**src/rtl/otter_fetch_unit_pkg.sv**
```systemverilog
// Shared types for the OTTER fetch front end: queue entry layout and the
// request-tracking state of the fetch engine.
package otter_fetch_unit_pkg;

  localparam int XLEN_DEFAULT = 32;

  typedef struct packed {
    logic [XLEN_DEFAULT-1:0] pc;
    logic [XLEN_DEFAULT-1:0] ir;
  } fetch_entry_t;

  // FS_PEND: request outstanding; FS_DROP: outstanding response is stale
  typedef enum logic [1:0] {
    FS_IDLE = 2'd0,
    FS_PEND = 2'd1,
    FS_DROP = 2'd2
  } fetch_state_t;

endpackage

```
**src/rtl/otter_sync_fifo.sv**
```systemverilog
// Single-clock first-word-fall-through queue; head entry reads as zero when
// empty and clear takes priority over push and pop.
module otter_sync_fifo #(
  parameter int WIDTH = 64,
  parameter int DEPTH = 4
) (
  input  logic                       CLK,
  input  logic                       RESET_N,
  input  logic                       push,
  input  logic [WIDTH-1:0]           push_data,
  input  logic                       pop,
  input  logic                       clear,
  output logic [WIDTH-1:0]           head_data,
  output logic                       full,
  output logic                       empty,
  output logic [$clog2(DEPTH+1)-1:0] count
);

  localparam int AW = $clog2(DEPTH);
  localparam int CW = $clog2(DEPTH+1);

  logic [WIDTH-1:0] mem [DEPTH];
  logic [AW-1:0]    head_reg;
  logic [AW-1:0]    tail_reg;
  logic [CW-1:0]    count_reg;
  logic             do_push;
  logic             do_pop;

  assign do_push = push && !clear;
  assign do_pop  = pop && !clear && (count_reg != '0);

  always_ff @(posedge CLK) begin
    if (do_push) begin
      mem[tail_reg] <= push_data;
    end
  end

  always_ff @(posedge CLK) begin
    if (!RESET_N || clear) begin
      head_reg  <= '0;
      tail_reg  <= '0;
      count_reg <= '0;
    end else begin
      if (do_push) begin
        tail_reg <= tail_reg + AW'(1);
      end
      if (do_pop) begin
        head_reg <= head_reg + AW'(1);
      end
      case ({do_push, do_pop})
        2'b10:   count_reg <= count_reg + CW'(1);
        2'b01:   count_reg <= count_reg - CW'(1);
        default: count_reg <= count_reg;
      endcase
    end
  end

  assign empty     = (count_reg == '0);
  assign full      = (count_reg == CW'(DEPTH));
  assign count     = count_reg;
  assign head_data = empty ? '0 : mem[head_reg];

  a_no_overflow: assert property (@(posedge CLK) disable iff (!RESET_N)
    !(push && full && !pop && !clear));

endmodule

```
**src/rtl/otter_fetch_unit.sv**
```systemverilog
// Instruction-fetch front end: issues word requests over req/ack, queues
// {pc, ir} pairs for decode and handles redirects with stale-response drop.
module otter_fetch_unit
  import otter_fetch_unit_pkg::*;
#(
  parameter int               XLEN      = 32,
  parameter int               DEPTH     = 4,
  parameter logic [XLEN-1:0]  RESET_VEC = '0
) (
  input  logic            CLK,
  input  logic            RESET_N,
  output logic            IMEM_REQ,
  output logic [XLEN-1:0] IMEM_ADDR,
  input  logic            IMEM_ACK,
  input  logic [XLEN-1:0] IMEM_RDATA,
  input  logic            REDIRECT,
  input  logic [XLEN-1:0] REDIRECT_PC,
  output logic            IF_VALID,
  input  logic            IF_READY,
  output logic [XLEN-1:0] IF_PC,
  output logic [XLEN-1:0] IF_IR
);

  localparam int CW = $clog2(DEPTH+1);

  fetch_state_t    state_reg;
  fetch_state_t    state_next;
  logic [XLEN-1:0] fetch_pc_reg;
  logic [XLEN-1:0] fetch_pc_next;
  logic [XLEN-1:0] req_addr_reg;
  logic [XLEN-1:0] redirect_target;
  logic            redirect_lsb_unused;

  logic            pending;
  logic            drop;
  logic            imem_fire;
  logic            push;
  logic            pop;
  logic            slot_free;
  logic [CW:0]     occupancy;

  logic [2*XLEN-1:0] push_data;
  logic [2*XLEN-1:0] head_data;
  logic              fifo_full;
  logic              fifo_empty;
  logic [CW-1:0]     fifo_count;

  assign pending = (state_reg != FS_IDLE);
  assign drop    = (state_reg == FS_DROP);

  assign redirect_target     = {REDIRECT_PC[XLEN-1:2], 2'b00};
  assign redirect_lsb_unused = |REDIRECT_PC[1:0];

  // A new request needs a queue slot reserved for its response
  assign occupancy = {1'b0, fifo_count} + {{CW{1'b0}}, pending};
  assign slot_free = (occupancy < (CW+1)'(DEPTH));

  assign IMEM_REQ  = RESET_N && (pending || slot_free);
  assign IMEM_ADDR = pending ? req_addr_reg : fetch_pc_reg;
  assign imem_fire = IMEM_REQ && IMEM_ACK;

  assign push      = imem_fire && !drop && !REDIRECT;
  assign pop       = IF_VALID && IF_READY && !REDIRECT;
  assign push_data = {IMEM_ADDR, IMEM_RDATA};

  always_comb begin
    state_next    = state_reg;
    fetch_pc_next = fetch_pc_reg;
    case (state_reg)
      FS_IDLE: begin
        if (IMEM_REQ && !IMEM_ACK) begin
          state_next = REDIRECT ? FS_DROP : FS_PEND;
        end
      end
      FS_PEND: begin
        if (imem_fire) begin
          state_next = FS_IDLE;
        end else if (REDIRECT) begin
          state_next = FS_DROP;
        end
      end
      FS_DROP: begin
        if (imem_fire) begin
          state_next = FS_IDLE;
        end
      end
      default: state_next = FS_IDLE;
    endcase

    // Redirect target outranks the sequential successor of any response
    if (REDIRECT) begin
      fetch_pc_next = redirect_target;
    end else if (imem_fire && !drop) begin
      fetch_pc_next = IMEM_ADDR + XLEN'(4);
    end
  end

  always_ff @(posedge CLK) begin
    if (!RESET_N) begin
      state_reg    <= FS_IDLE;
      fetch_pc_reg <= RESET_VEC;
      req_addr_reg <= RESET_VEC;
    end else begin
      state_reg    <= state_next;
      fetch_pc_reg <= fetch_pc_next;
      if (state_reg == FS_IDLE) begin
        req_addr_reg <= fetch_pc_reg;
      end
    end
  end

  otter_sync_fifo #(
    .WIDTH (2*XLEN),
    .DEPTH (DEPTH)
  ) u_queue (
    .CLK       (CLK),
    .RESET_N   (RESET_N),
    .push      (push),
    .push_data (push_data),
    .pop       (pop),
    .clear     (REDIRECT),
    .head_data (head_data),
    .full      (fifo_full),
    .empty     (fifo_empty),
    .count     (fifo_count)
  );

  assign IF_VALID = !fifo_empty;
  assign IF_PC    = head_data[2*XLEN-1:XLEN];
  assign IF_IR    = head_data[XLEN-1:0];

  a_reserved_slot: assert property (@(posedge CLK) disable iff (!RESET_N)
    pending |-> !fifo_full);

endmodule
```
**config.mk**
```make
export PLATFORM = ihp-sg13g2
export DESIGN_NAME = otter_fetch_unit
export DESIGN_NICKNAME = d
export VERILOG_FILES = /design/src/rtl/otter_fetch_unit_pkg.sv /design/src/rtl/otter_sync_fifo.sv /design/src/rtl/otter_fetch_unit.sv
export SDC_FILE = /design/constraint.sdc
export NUM_CORES = 1
export LEC_CHECK = 0
export BUFFER_PORTS_ARGS = -buffer_cell sg13g2_buf_2
export CAP_MARGIN = 20
export CORE_MARGIN = 20
export CORE_UTILIZATION = 59
export DETAILED_ROUTE_END_ITERATION = 7
export PLACE_DENSITY = 0.82
export SLEW_MARGIN = 20
export SYNTH_ARGS = -nofsm -noshare
export SYNTH_HDL_FRONTEND = slang
export SYNTH_HIERARCHICAL = 1
export SYNTH_SLANG_ARGS = --single-unit
```
**constraint.sdc**
```tcl
create_clock -name CLK -period 2.2 [get_ports CLK]
set_input_delay 0.33 -clock CLK [delete_from_list [all_inputs] [get_ports CLK]]
set_output_delay 0.33 -clock CLK [all_outputs]
set_load 0.01 [all_outputs]
```
# Word-level counts from Yosys, hierarchy flattened
# Memories as Yosys holds them, arrays and structs flattened. A register that Yosys moved wholly into a read port is not among the register bits.
# Index checks and enable logic that the tools add are counted.
dict set report classes {
  addsub 6
  n_reduce_logical 25
  bitwise_logic 1
  muxes 15
  eq_ne 7
  n_lt_le_gt_ge 1
}
# operator n
set op_table {}
lappend op_table {{$mux 32} 3}
lappend op_table {{$mux 64} 1}
lappend op_table {{$add 32x3->32 const B} 1}
lappend op_table {{$mux 2} 7}
lappend op_table {{$logic_and 1x1->1} 10}
lappend op_table {{$pmux 2 s3} 1}
lappend op_table {{$pmux 3 s2} 1}
lappend op_table {{$reduce_bool 2->1} 3}
lappend op_table {{$logic_not 1->1} 5}
lappend op_table {{$add 2x1->2 const B} 2}
lappend op_table {{$add 3x1->4} 1}
lappend op_table {{$eq 2x1->1 const B} 2}
lappend op_table {{$eq 2x2->1 const B} 2}
lappend op_table {{$lt 4x3->1 const B} 1}
lappend op_table {{$add 3x1->3 const B} 1}
lappend op_table {{$logic_not 3->1} 1}
lappend op_table {{$ne 3x3->1 const B} 1}
lappend op_table {{$reduce_and 3->1} 1}
lappend op_table {{$reduce_bool 3->1} 1}
lappend op_table {{$sub 3x1->3 const B} 1}
lappend op_table {{$logic_not 2->1} 1}
lappend op_table {{$logic_or 1x1->1} 2}
lappend op_table {{$mux 1} 2}
lappend op_table {{$ne 2x1->1 const B} 1}
lappend op_table {{other kinds (3)} 3}
dict set report word_totals {
  memories 1
  in_bits 69
  ram_bits 256
  word_cells 63
  output_inout_bits 98
  ff_bits 73
}
# name words word_bits rd rd_clocked_by_memory_dff wr line_no
set memory_table {}
lappend memory_table {u_queue.mem 4 64 1 1 1 otter_sync_fifo.sv:22} ;# logic [WIDTH-1:0] mem [DEPTH];

# Depth between registers and ports, before layout
# Gate-level depths: netlist of the first run.
dict set report depth {
  depth_word 11
  mapped_depth 14
  mapped_depth_nobuf 8
}

# By module
# The synthesis of the first run kept the hierarchy.
# mod area_per_inst_um2 cells_per_inst n_inst
set by_module_without_submodules {}
lappend by_module_without_submodules {otter_sync_fifo 22915.9 752 1}
lappend by_module_without_submodules {otter_fetch_unit 7148.1 440 1}

# Least setup slack after synthesis of the first run
# Ideal clock, no wire load.
dict set report synth_path {
  kind {input port to flip-flop}
  from {in RESET_N}
  to {mem u_queue.mem[2][47]}
  setup_time_ps 124
  cell_stages 14
  path_slack_ps 322
  path_buffers 7
  arrival_time_ps 1754
  cell_sequence {buf_2 -> and2_1 -> o21ai_1 -> buf_1 -> nand2b_1 -> buf_2 -> inv_1 -> buf_2 -> buf_16 -> nand2b_2 -> nor3_2 -> buf_8 -> buf_16 -> mux2_2}
}
dict set report synth_between {
  elab_chain_cells 7
}
# element line_no
set synth_lines {}
lappend synth_lines {{start: declaration} otter_fetch_unit.sv:11} ;# input logic RESET_N,
lappend synth_lines {{$logic_and 1x1->1} otter_fetch_unit.sv:58} ;# assign IMEM_REQ = RESET_N && (pending || slot_free);
lappend synth_lines {{$logic_and 1x1->1} otter_fetch_unit.sv:60} ;# assign imem_fire = IMEM_REQ && IMEM_ACK;
lappend synth_lines {{$logic_and 1x1->1 (2 in a row)} otter_fetch_unit.sv:62} ;# assign push = imem_fire && !drop && !REDIRECT;
lappend synth_lines {{via push} otter_fetch_unit.sv:37} ;# logic push;
lappend synth_lines {{$logic_and 1x1->1} otter_sync_fifo.sv:29} ;# assign do_push = push && !clear;
lappend synth_lines {{$mux 1} otter_sync_fifo.sv:33} ;# if (do_push) begin
lappend synth_lines {{$mux 1 (not written as such)} otter_sync_fifo.sv:34} ;# mem[tail_reg] <= push_data;
lappend synth_lines {{end: declaration} otter_sync_fifo.sv:22}
# The timed path passes the listed nets, and every way through them passes these cells.

# Final worst setup path of the first run
dict set report layout_path {
  from {reg state_reg[1]}
  to {reg fetch_pc_reg[25]}
}
dict set report layout_between {
  elab_chain_cells 8
  word_cells_on_any_way 14
  cone_classes {add/sub (2); order compare (1); eq/ne (1); mux (3); reduce/logical (7)}
}
# element line_no
set layout_lines {}
lappend layout_lines {{start: declaration} otter_fetch_unit.sv:26} ;# fetch_state_t state_reg;
lappend layout_lines {{start signal: assignment} otter_fetch_unit.sv:104} ;# state_reg <= state_next;
lappend layout_lines {{parallel branches: the longest is 8 deep, another holds $add 32x3->32} --}
lappend layout_lines {{end signal: assignment} otter_fetch_unit.sv:105} ;# fetch_pc_reg <= fetch_pc_next;
lappend layout_lines {{end: declaration} otter_fetch_unit.sv:28} ;# logic [XLEN-1:0] fetch_pc_reg;
# Several ways; the timed one is not identified. The select of a mux whose other input is x is not followed.
# A chain may end at the register's enable or synchronous reset.

==> results.py, run 1 <==
metrics = {
    "detailed_routing": {
        "ant_nets": 0,
        "wl_metal2_um": 30500,
        "avgRoutedWirePerCell_um": 30.0,
        "wl_metal3_um": 22400,
        "wl_um": 53800,
        "dr_wl_metal4_um": 883,
        "avgViaCountPerCell": 5.72,
        "dr.pass1.iters": 4,
        "vias": 10300,
        "remaining_drc_errors": 0,
        "drt_iter0_drc": 406,
    },
    "sta": {
        "finalCriticalPeriod_ns": 1.99,
        "rsz0062_at_grt": "false",
        "finalSetupViolations": 0,
        "drv_fanout": 0,
        "finClkSkew_ns": 0.0152,
        "hold_violations": 0,
        "fmaxAchievable_ghz": 0.502,
        "slew_viol_final": 0,
        "maxSlewHeadroom_pct": 80.4,
        "tns_ns": 0,
        "worst_slew_pin_slew_ns": 0.492,
        "timing.final.crit_share_pct": 90.5,
    },
    "global_routing": {
        "grt_overflow": 0,
        "grt_pass1_vias": 11100,
        "grt_max_degree": 9,
        "grtUsageTotal_pct": 9.91,
        "antenna_found_initial": 0,
        "grt_pass1_wl_um": 81500,
    },
    "clock_tree": {
        "cts_resized": 0,
        "cts_root_buffer": "buf_8",
        "clk_pin_slew_worst_paths_ns": 0.03,
        "cts_max_path_buffers": 3,
        "cts_setup_buffers": 0,
        "cts_tree": "built",
        "cts_buffers": 51,
        "clk_latency_ns": 0.32,
        "cts_hold_buf": 0,
        "htree_levels": 3,
        "cts.sinks": 331,
    },
    "place": {
        "dp_hpwl_um": 41000,
        "routabilityCongestion": 0.509,
        "placed_area_um2": 33300,
        "port_buffers": 164,
    },
    "setup_path": {
        "reg2reg_from": "state_reg[1]",
        "crit_path_start": "state_reg[1]",
        "cp_max_fo": 7,
        "reg2reg_to": "fetch_pc_reg[25]",
        "worst_setup_path_start_kind": "flip-flop",
        "crit_chain": "nor2_2 -> buf_2 -> a21oi_1 -> inv_1 -> nand4_1 -> buf_1 -> nor4_1 -> mux2_1 -> o21ai_1",
        "endpoint_kind": "flip-flop",
        "cpMaxStageDelayCell": "nand4_1",
        "worstSetupPathType": "reg -> reg",
        "critPathMaxStageDelay_ns": 0.38,
        "rrSetupSlack_ns": 0.21,
        "crit_required_ns": 2.39,
        "worstPathArrival_ns": 2.18,
        "reg2reg_depth": 9,
    },
    "final_layout": {
        "nFillCells": 2067,
        "register_area_um2": 16200,
        "area_growth_pct": 19.0,
        "mostFrequentLayoutCells": "dfrbpq_1 (331), tiehi (331), buf_2 (179), mux2_1 (169), mux2_2 (132)",
        "multi_input_area_um2": 11800,
        "largest_reg_flops": 256,
        "nets": 1856,
        "antennaDiodeCount": 0,
        "layout-drive-gt1-share_pct": 22.2,
        "stdcell_area_um2": 35800,
        "final_core_util_pct": 71.2,
    },
    "floorplan": {
        "rows": 59,
        "die_area_um2": 70600,
        "start_util_pct": 59.9,
        "tap_cells": 0,
        "core-area_um2": 50200,
        "die_w_um": 266,
        "dieHeight_um": 266,
        "io_pins": 167,
    },
    "power": {
        "vdd_ir_drop_max_mv": 11.0,
        "p_leak_nw": 1170,
        "power_density_nw_per_um2": 418,
        "power_mw": 15.0,
    },
    "synth": {
        "synth.cell_area_um2": 30100,
        "synth_cells": 1191,
        "syn_avg_cell_area_um2": 25.2,
        "ys_warn_count": 4,
    },
    "run_status": {
        "outcome": "finished, final reports clean",
    },
    "worst_hold_path": {
        "hold_class": "in -> reg",
        "hold_depth": 2,
        "min_from": "IMEM_ACK",
        "min_to": "state_reg[1]",
    },
    "job": {
        "drv_cap": 0,
    },
}
==> critical path, delay by kind of cell, from the launching register on <==
kind            cells  cell delay, ns
buf+inv             3            0.49
compound gates      2            0.17
flops               1            0.21
simple gates        3            0.78
mux                 1            0.21
==> metrics by stage <==
step	hold slack, ns	worst slack (ns)	instances
floorplan	0.275	0.322	1520
global placement	0.291	0.254	1734
detailed placement	0.293	0.220	1734
CTS	0.142	0.214	1792
global route	0.131	0.0148	1792
finish	0.158	0.209	1792
==> layer usage <==
layer | track usage [%] | vias up | share of wire, %
Metal1 | - | 5473 | -
Metal2 | 25.7 | 4627 | 57
Metal3 | 15.0 | 157 | 42
Metal4 | 0.111 | 2 | 1.6
Metal5 | 0 | - | 0.022
==> power breakdown <==
part,internal (mW),switching [mW]
combinational,0.525,0.418
sequential,8.61,0.125
clock,3.52,1.77
total,12.7,2.31
==> how the worst max path moves through the flow <==
stage,slack [ns],to,cells after the start
2_1_floorplan,0.32,u_queue/mem[2][47],14
3_3_place_gp,0.25,u_queue/mem[2][8],10
3_5_place_dp,0.22,fetch_pc_reg[25],9
4_1_cts,0.21,fetch_pc_reg[25],9
5_1_grt,0.01,fetch_pc_reg[25],9
6_report,0.21,fetch_pc_reg[25],9
==> layout make-up <==
cell class	count	area share [%]
tie	331	6.72
inverter	22	0.345
sequential	331	45.3
timing repair buffer	306	7.79
multi-input combinational	744	33.0
clock buffer	58	6.81
(Power assumes the default switching activity.)
==> inputs of run 2 (changes only) <==
SYNTH_HIERARCHICAL = unset   (was 1)
==> run 2 against run 1 <==
  * Die area is 3.6% lower
  * Routed wire length is 2.7% higher
  * Area after synthesis is 4.3% lower
  * First-iteration DRC count is 43% higher
  * Final area is 1.3% lower
  * Critical path type unchanged
  * Largest cell class unchanged
  * Largest power group unchanged
==> results.py, run 2 <==
metrics = {
    "detailed_routing": {
        "avgViaCountPerCell": 5.84,
        "dr_wl_metal4_um": 1000,
        "ant_nets": 0,
        "remaining_drc_errors": 0,
        "drt_iter0_drc": 580,
        "wl_um": 55200,
        "dr.pass1.iters": 5,
        "avgRoutedWirePerCell_um": 28.2,
        "vias": 11400,
        "wl_metal3_um": 23900,
        "wl_metal2_um": 30300,
    },
    "setup_path": {
        "critPathMaxStageDelay_ns": 0.40,
        "worstSetupPathType": "reg -> reg",
        "cp_max_fo": 8,
        "reg2reg_depth": 9,
        "reg2reg_from": "state_reg[1]",
        "endpoint_kind": "flip-flop",
        "crit_required_ns": 2.38,
        "rrSetupSlack_ns": 0.13,
        "worst_setup_path_start_kind": "flip-flop",
        "reg2reg_to": "fetch_pc_reg[26]",
        "cpMaxStageDelayCell": "nor4_2",
        "worstPathArrival_ns": 2.24,
        "crit_chain": "nor2_2 -> buf_2 -> buf_1 -> a21oi_1 -> inv_2 -> nand3_1 -> nor4_2 -> a21oi_1 -> nor4_2",
    },
    "sta": {
        "finalSetupViolations": 0,
        "tns_ns": 0,
        "finClkSkew_ns": 0.0108,
        "finalCriticalPeriod_ns": 2.07,
        "rsz0062_at_grt": "false",
        "worst_slew_pin_slew_ns": 0.456,
        "maxSlewHeadroom_pct": 81.8,
        "hold_violations": 0,
        "fmaxAchievable_ghz": 0.484,
        "timing.final.crit_share_pct": 94.0,
        "slew_viol_final": 0,
        "drv_fanout": 0,
    },
    "synth": {
        "netlist.area_leader.share_pct": 56.4,
        "synth_most_common_cell": "dfrbpq_1",
        "yosys-top-cells-count": "dfrbpq_1 (331), mux2_1 (154), nor2_1 (140)",
        "yosys.area.top_type": "dfrbpq_1",
        "synth_cell_types": 38,
        "synth.cell_area_um2": 28800,
        "synth_ff_type": "dfrbpq_1",
        "synth_cells": 1355,
        "yosys-top-cells-area": "dfrbpq_1 (56%), mux2_1 (9.7%), mux4_1 (8.5%)",
        "ys_warn_count": 1,
        "ys_ff_latch": 331,
        "syn_avg_cell_area_um2": 21.2,
        "yosysSeqAreaShare_pct": 56.4,
    },
    "floorplan": {
        "io_pins": 167,
        "die_area_um2": 68000,
        "die_w_um": 261,
        "dieHeight_um": 261,
        "start_util_pct": 60.6,
        "rows": 57,
        "core-area_um2": 47500,
        "tap_cells": 0,
    },
    "clock_tree": {
        "cts_setup_buffers": 0,
        "cts_buffers": 51,
        "clk_pin_slew_worst_paths_ns": 0.03,
        "cts.sinks": 331,
        "cts_hold_buf": 0,
        "cts_resized": 0,
        "clk_latency_ns": 0.32,
        "cts_max_path_buffers": 3,
        "htree_levels": 3,
        "cts_tree": "built",
        "cts_root_buffer": "buf_8",
    },
    "final_layout": {
        "mostFrequentLayoutCells": "dfrbpq_1 (331), tiehi (331), buf_2 (182), mux2_1 (154), nor2_1 (140)",
        "layout-drive-gt1-share_pct": 14.4,
        "largest_reg_flops": 256,
        "nFillCells": 1921,
        "nets": 2019,
        "area_growth_pct": 22.6,
        "antennaDiodeCount": 0,
        "final_cell_count_no_fill": 1955,
    },
    "global_routing": {
        "grt_overflow": 0,
        "grt_max_degree": 9,
        "antenna_found_initial": 0,
        "grtUsageTotal_pct": 10.5,
        "grt_pass1_vias": 12000,
        "grt_pass1_wl_um": 85700,
    },
    "power": {
        "p_leak_nw": 1010,
        "p_sw_share_pct": 16.3,
        "seq_power_share_pct": 58.4,
        "intPower_mw": 12.9,
        "p_switching_mw": 2.51,
        "vdd_ir_drop_max_mv": 10.0,
        "pwr-share-clk_pct": 34.5,
        "comb_power_share_pct": 7.2,
        "power_density_nw_per_um2": 436,
    },
    "worst_hold_path": {
        "min_from": "REDIRECT_PC[3]",
        "hold_depth": 3,
        "min_to": "fetch_pc_reg[3]",
        "hold_class": "in -> reg",
    },
    "place": {
        "dp_hpwl_um": 41900,
        "routabilityCongestion": 0.544,
        "port_buffers": 164,
        "placed_cells": 1897,
    },
    "job": {
        "drv_cap": 0,
    },
    "run_status": {
        "outcome": "finished, final reports clean",
    },
}
==> run 2: power groups by stage <==
stage / registers [mW] / clock network, mW / logic, mW
finish: 8.97 / 5.30 / 1.10
global route: 9.00 / 5.52 / 1.22
CTS: 8.97 / 5.32 / 1.09
detailed placement: 9.03 / 0 / 1.08
global placement: 9.00 / 0 / 1.05
floorplan: 8.96 / 0 / 0.785
==> run 2: worst max-delay path by stage <==
| stage | from | end | slack [ns] |
|---|---|---|---|
| final | state_reg[1] | fetch_pc_reg[26] | 0.13 |
| after global routing | state_reg[1] | fetch_pc_reg[26] | 0.005 |
| after CTS | state_reg[1] | IMEM_ADDR[10] | 0.15 |
| after detailed placement | state_reg[1] | fetch_pc_reg[26] | 0.18 |
| after global placement | state_reg[1] | fetch_pc_reg[31] | 0.25 |
| after floorplan | flip-flop | IF_IR[10] | 0.72 |
==> run 2: critical path, delay by kind of cell, from the launching register on <==
kind / cells / cell delay (ns)
AND/OR/NAND/NOR: 4 / 0.99
AO/OA/AOI/OAI: 2 / 0.30
buffers and inverters: 3 / 0.43
flip-flops: 1 / 0.21
==> run 2: area by class of cell <==
type / instances / area [um^2] / share of cell area, %
timing repair buffer: 322 / 2750 / 7.80
sequential: 331 / 16200 / 46.0
inverter: 40 / 221 / 0.627
tie: 331 / 2400 / 6.81
multi-input combinational: 873 / 11300 / 31.9
clock buffer: 58 / 2430 / 6.90
==> run 2: kinds of logic (layout without fill, tap and decap cells) <==
logic type | Yosys count | in the layout | synth area share, %
other | 1 | 331 | 0.0252
XOR/XNOR | 16 | 16 | 0.807
multiplexers | 220 | 220 | 18.3
flip-flops | 331 | 331 | 56.4
AO/OA/AOI/OAI | 231 | 231 | 7.79
buffers and inverters | 150 | 420 | 4.48
AND/OR/NAND/NOR | 406 | 406 | 12.2
==> run 2: through the flow <==
stage	util [%]	total power, mW	hold slack [ns]	cell area, um^2	setup slack (ns)
6_report	74.3	15.4	0.194	35300	0.132
5_1_grt	74.3	15.7	0.162	35300	0.00523
4_1_cts	74.3	15.4	0.171	35300	0.146
3_5_place_dp	69.2	10.1	0.279	32800	0.177
3_3_place_gp	69.2	10.1	0.271	32800	0.248
2_1_floorplan	-	9.75	0.262	31200	0.717
==> run 2: routing by layer <==
metal | global-route usage, % | vias to the layer above | share of wire, %
Metal1 | - | 5922 | -
Metal2 | 26.8 | 5300 | 55
Metal3 | 16.4 | 196 | 43
Metal4 | 0 | 2 | 1.8
Metal5 | 0 | - | 0.053
==> inputs of run 3 (changes only) <==
CORE_UTILIZATION = 30   (was 59)
PLACE_DENSITY = 0.51   (was 0.82)
clock period = 2.31 ns   (was 2.2 ns; I/O delays follow)
==> run 3 against run 2 <==
  * Sequential cell count stayed put
  * Register-to-register slack better by 0.15 ns
  * Combinational power is 5% lower
  * Critical endpoint is now IMEM_ADDR[30]
  * Largest cell class unchanged
  * Via count is 4.0% lower
  * Clock-buffer cell count stayed put
  * Die area is 80% higher
  * Clock power is 3% higher
  * Clock skew is 0.0041 ns lower
  * First-iteration DRC count is 37% lower
  * Global-route usage is 4.2 points lower
  * Non-clock buffer count is 9 higher
  * Sequential power is 4.9% lower
==> results.py, run 3 (same netlist as run 2, synthesis figures left out) <==
metrics = {
    "final_layout": {
        "antennaDiodeCount": 0,
        "nFillCells": 5883,
        "layout-drive-gt1-share_pct": 14.1,
        "largest_reg_flops": 256,
        "area_growth_pct": 23.6,
        "final_cell_count_no_fill": 1964,
        "mostFrequentLayoutCells": "dfrbpq_1 (331), tiehi (331), buf_2 (175), mux2_1 (154), buf_1 (147)",
        "nets": 2028,
    },
    "setup_path": {
        "crit_required_ns": 1.96,
        "reg2reg_from": "state_reg[1]",
        "reg2reg_depth": 8,
        "worstPathArrival_ns": 1.73,
        "cp_max_fo": 8,
        "endpoint_kind": "output port",
        "rrSetupSlack_ns": 0.28,
        "worstSetupPathType": "reg -> out",
        "worst_setup_path_start_kind": "flip-flop",
        "reg2reg_to": "fetch_pc_reg[31]",
    },
    "place": {
        "port_buffers": 164,
        "dp_hpwl_um": 45500,
        "routabilityCongestion": 0.524,
        "placed_cells": 1906,
    },
    "clock_tree": {
        "cts_max_path_buffers": 3,
        "htree_levels": 3,
        "clk_latency_ns": 0.28,
        "cts_hold_buf": 0,
        "cts_tree": "built",
        "cts_buffers": 51,
        "cts_root_buffer": "buf_16",
        "clk_pin_slew_worst_paths_ns": 0.03,
        "cts_setup_buffers": 0,
        "cts.sinks": 331,
    },
    "detailed_routing": {
        "remaining_drc_errors": 0,
        "highest_layer": "Metal5",
        "dr_wl_metal4_um": 295,
        "avgViaCountPerCell": 5.58,
        "ant_nets": 0,
        "dr.pass1.iters": 4,
        "wl_metal3_um": 28700,
        "drt_iter0_drc": 368,
        "wl_metal2_um": 30100,
        "vias": 11000,
        "wl_um": 59200,
        "avgRoutedWirePerCell_um": 30.1,
    },
    "floorplan": {
        "core-area_um2": 94600,
        "tap_cells": 0,
        "start_util_pct": 30.4,
        "die_w_um": 350,
        "io_pins": 167,
        "dieHeight_um": 350,
        "rows": 81,
        "die_area_um2": 122000,
    },
    "run_status": {
        "outcome": "finished, final reports clean",
    },
    "worst_hold_path": {
        "min_to": "fetch_pc_reg[4]",
        "hold_class": "in -> reg",
        "min_from": "REDIRECT_PC[4]",
        "hold_depth": 3,
    },
    "power": {
        "p_leak_nw": 3890,
        "power_density_nw_per_um2": 423,
        "power_mw": 15.0,
        "vdd_ir_drop_max_mv": 6.56,
    },
    "sta": {
        "finalSetupViolations": 0,
        "worst_slew_pin_slew_ns": 0.412,
        "finalCriticalPeriod_ns": 2.08,
        "maxSlewHeadroom_pct": 83.6,
        "hold_violations": 0,
        "fmaxAchievable_ghz": 0.481,
        "finClkSkew_ns": 0.00666,
        "holdWs_ns": 0.260,
        "timing.final.crit_share_pct": 90.0,
        "tns_ns": 0,
        "rsz0062_at_grt": "false",
        "slew_viol_final": 0,
        "drv_fanout": 0,
    },
    "global_routing": {
        "grtUsageTotal_pct": 6.30,
        "grt_max_degree": 9,
        "grt_overflow": 0,
        "grt_pass1_wl_um": 88700,
        "antenna_found_initial": 0,
        "grt_pass1_vias": 12000,
    },
    "job": {
        "drv_cap": 0,
    },
}
run 3: changes by cell type in the layout (fill, tap and decap cells not counted), sizes merged:
cell | previous run | this run
buf | 380 | 389
run 3: how the worst max path moves through the flow:
stage | slack (ns) | to | from
floorplan | 0.81 | IF_IR[10] | flip-flop
global placement | 0.32 | fetch_pc_reg[31] | state_reg[1]
detailed placement | 0.31 | fetch_pc_reg[28] | state_reg[1]
CTS | 0.04 | IMEM_ADDR[23] | state_reg[1]
global route | 0.01 | IMEM_ADDR[26] | state_reg[1]
finish | 0.23 | IMEM_ADDR[30] | state_reg[1]
run 3: critical path, stage by stage, from the launching register on:
cell	delay (ns)
dfrbpq_1	0.21
nor2_2	0.17
buf_1	0.20
buf_2	0.16
buf_2	0.16
buf_2	0.16
nor2b_1	0.05
a21oi_1	0.17
inv_1	0.07
buf_2	0.09
run 3: layer usage:
layer,vias up,global-route usage (%)
Metal3,65,11.2
Metal2,4943,14.2
Metal4,2,0
Metal5,-,0
Metal1,5948,-
run 3: where the power goes:
group          internal (mW)  total, mW  switching [mW]
registers               8.37       8.53           0.156
clock network           3.65       5.46            1.81
logic                  0.534       1.05           0.514
run 3: layout make-up:
class	count	area (um^2)	share of cell area [%]
tie cells	331	2400	6.76
clock buffers	58	2630	7.40
repair buffers	331	2810	7.91
flip-flops and latches	331	16200	45.6
inverters	40	221	0.623
multi-input cells	873	11300	31.7
run 3: timing repair:
item,CTS,global route
pin swaps,0,1
setup endpoints to repair,3,4
gates resized for setup,1,4
run 3: metrics by stage:
step	utilization (%)	setup slack [ns]	area, um^2
2_1_floorplan	-	0.811	31200
3_3_place_gp	34.8	0.316	32900
3_5_place_dp	34.8	0.308	32900
4_1_cts	37.5	0.0382	35500
5_1_grt	37.6	0.0107	35600
6_report	37.6	0.232	35600
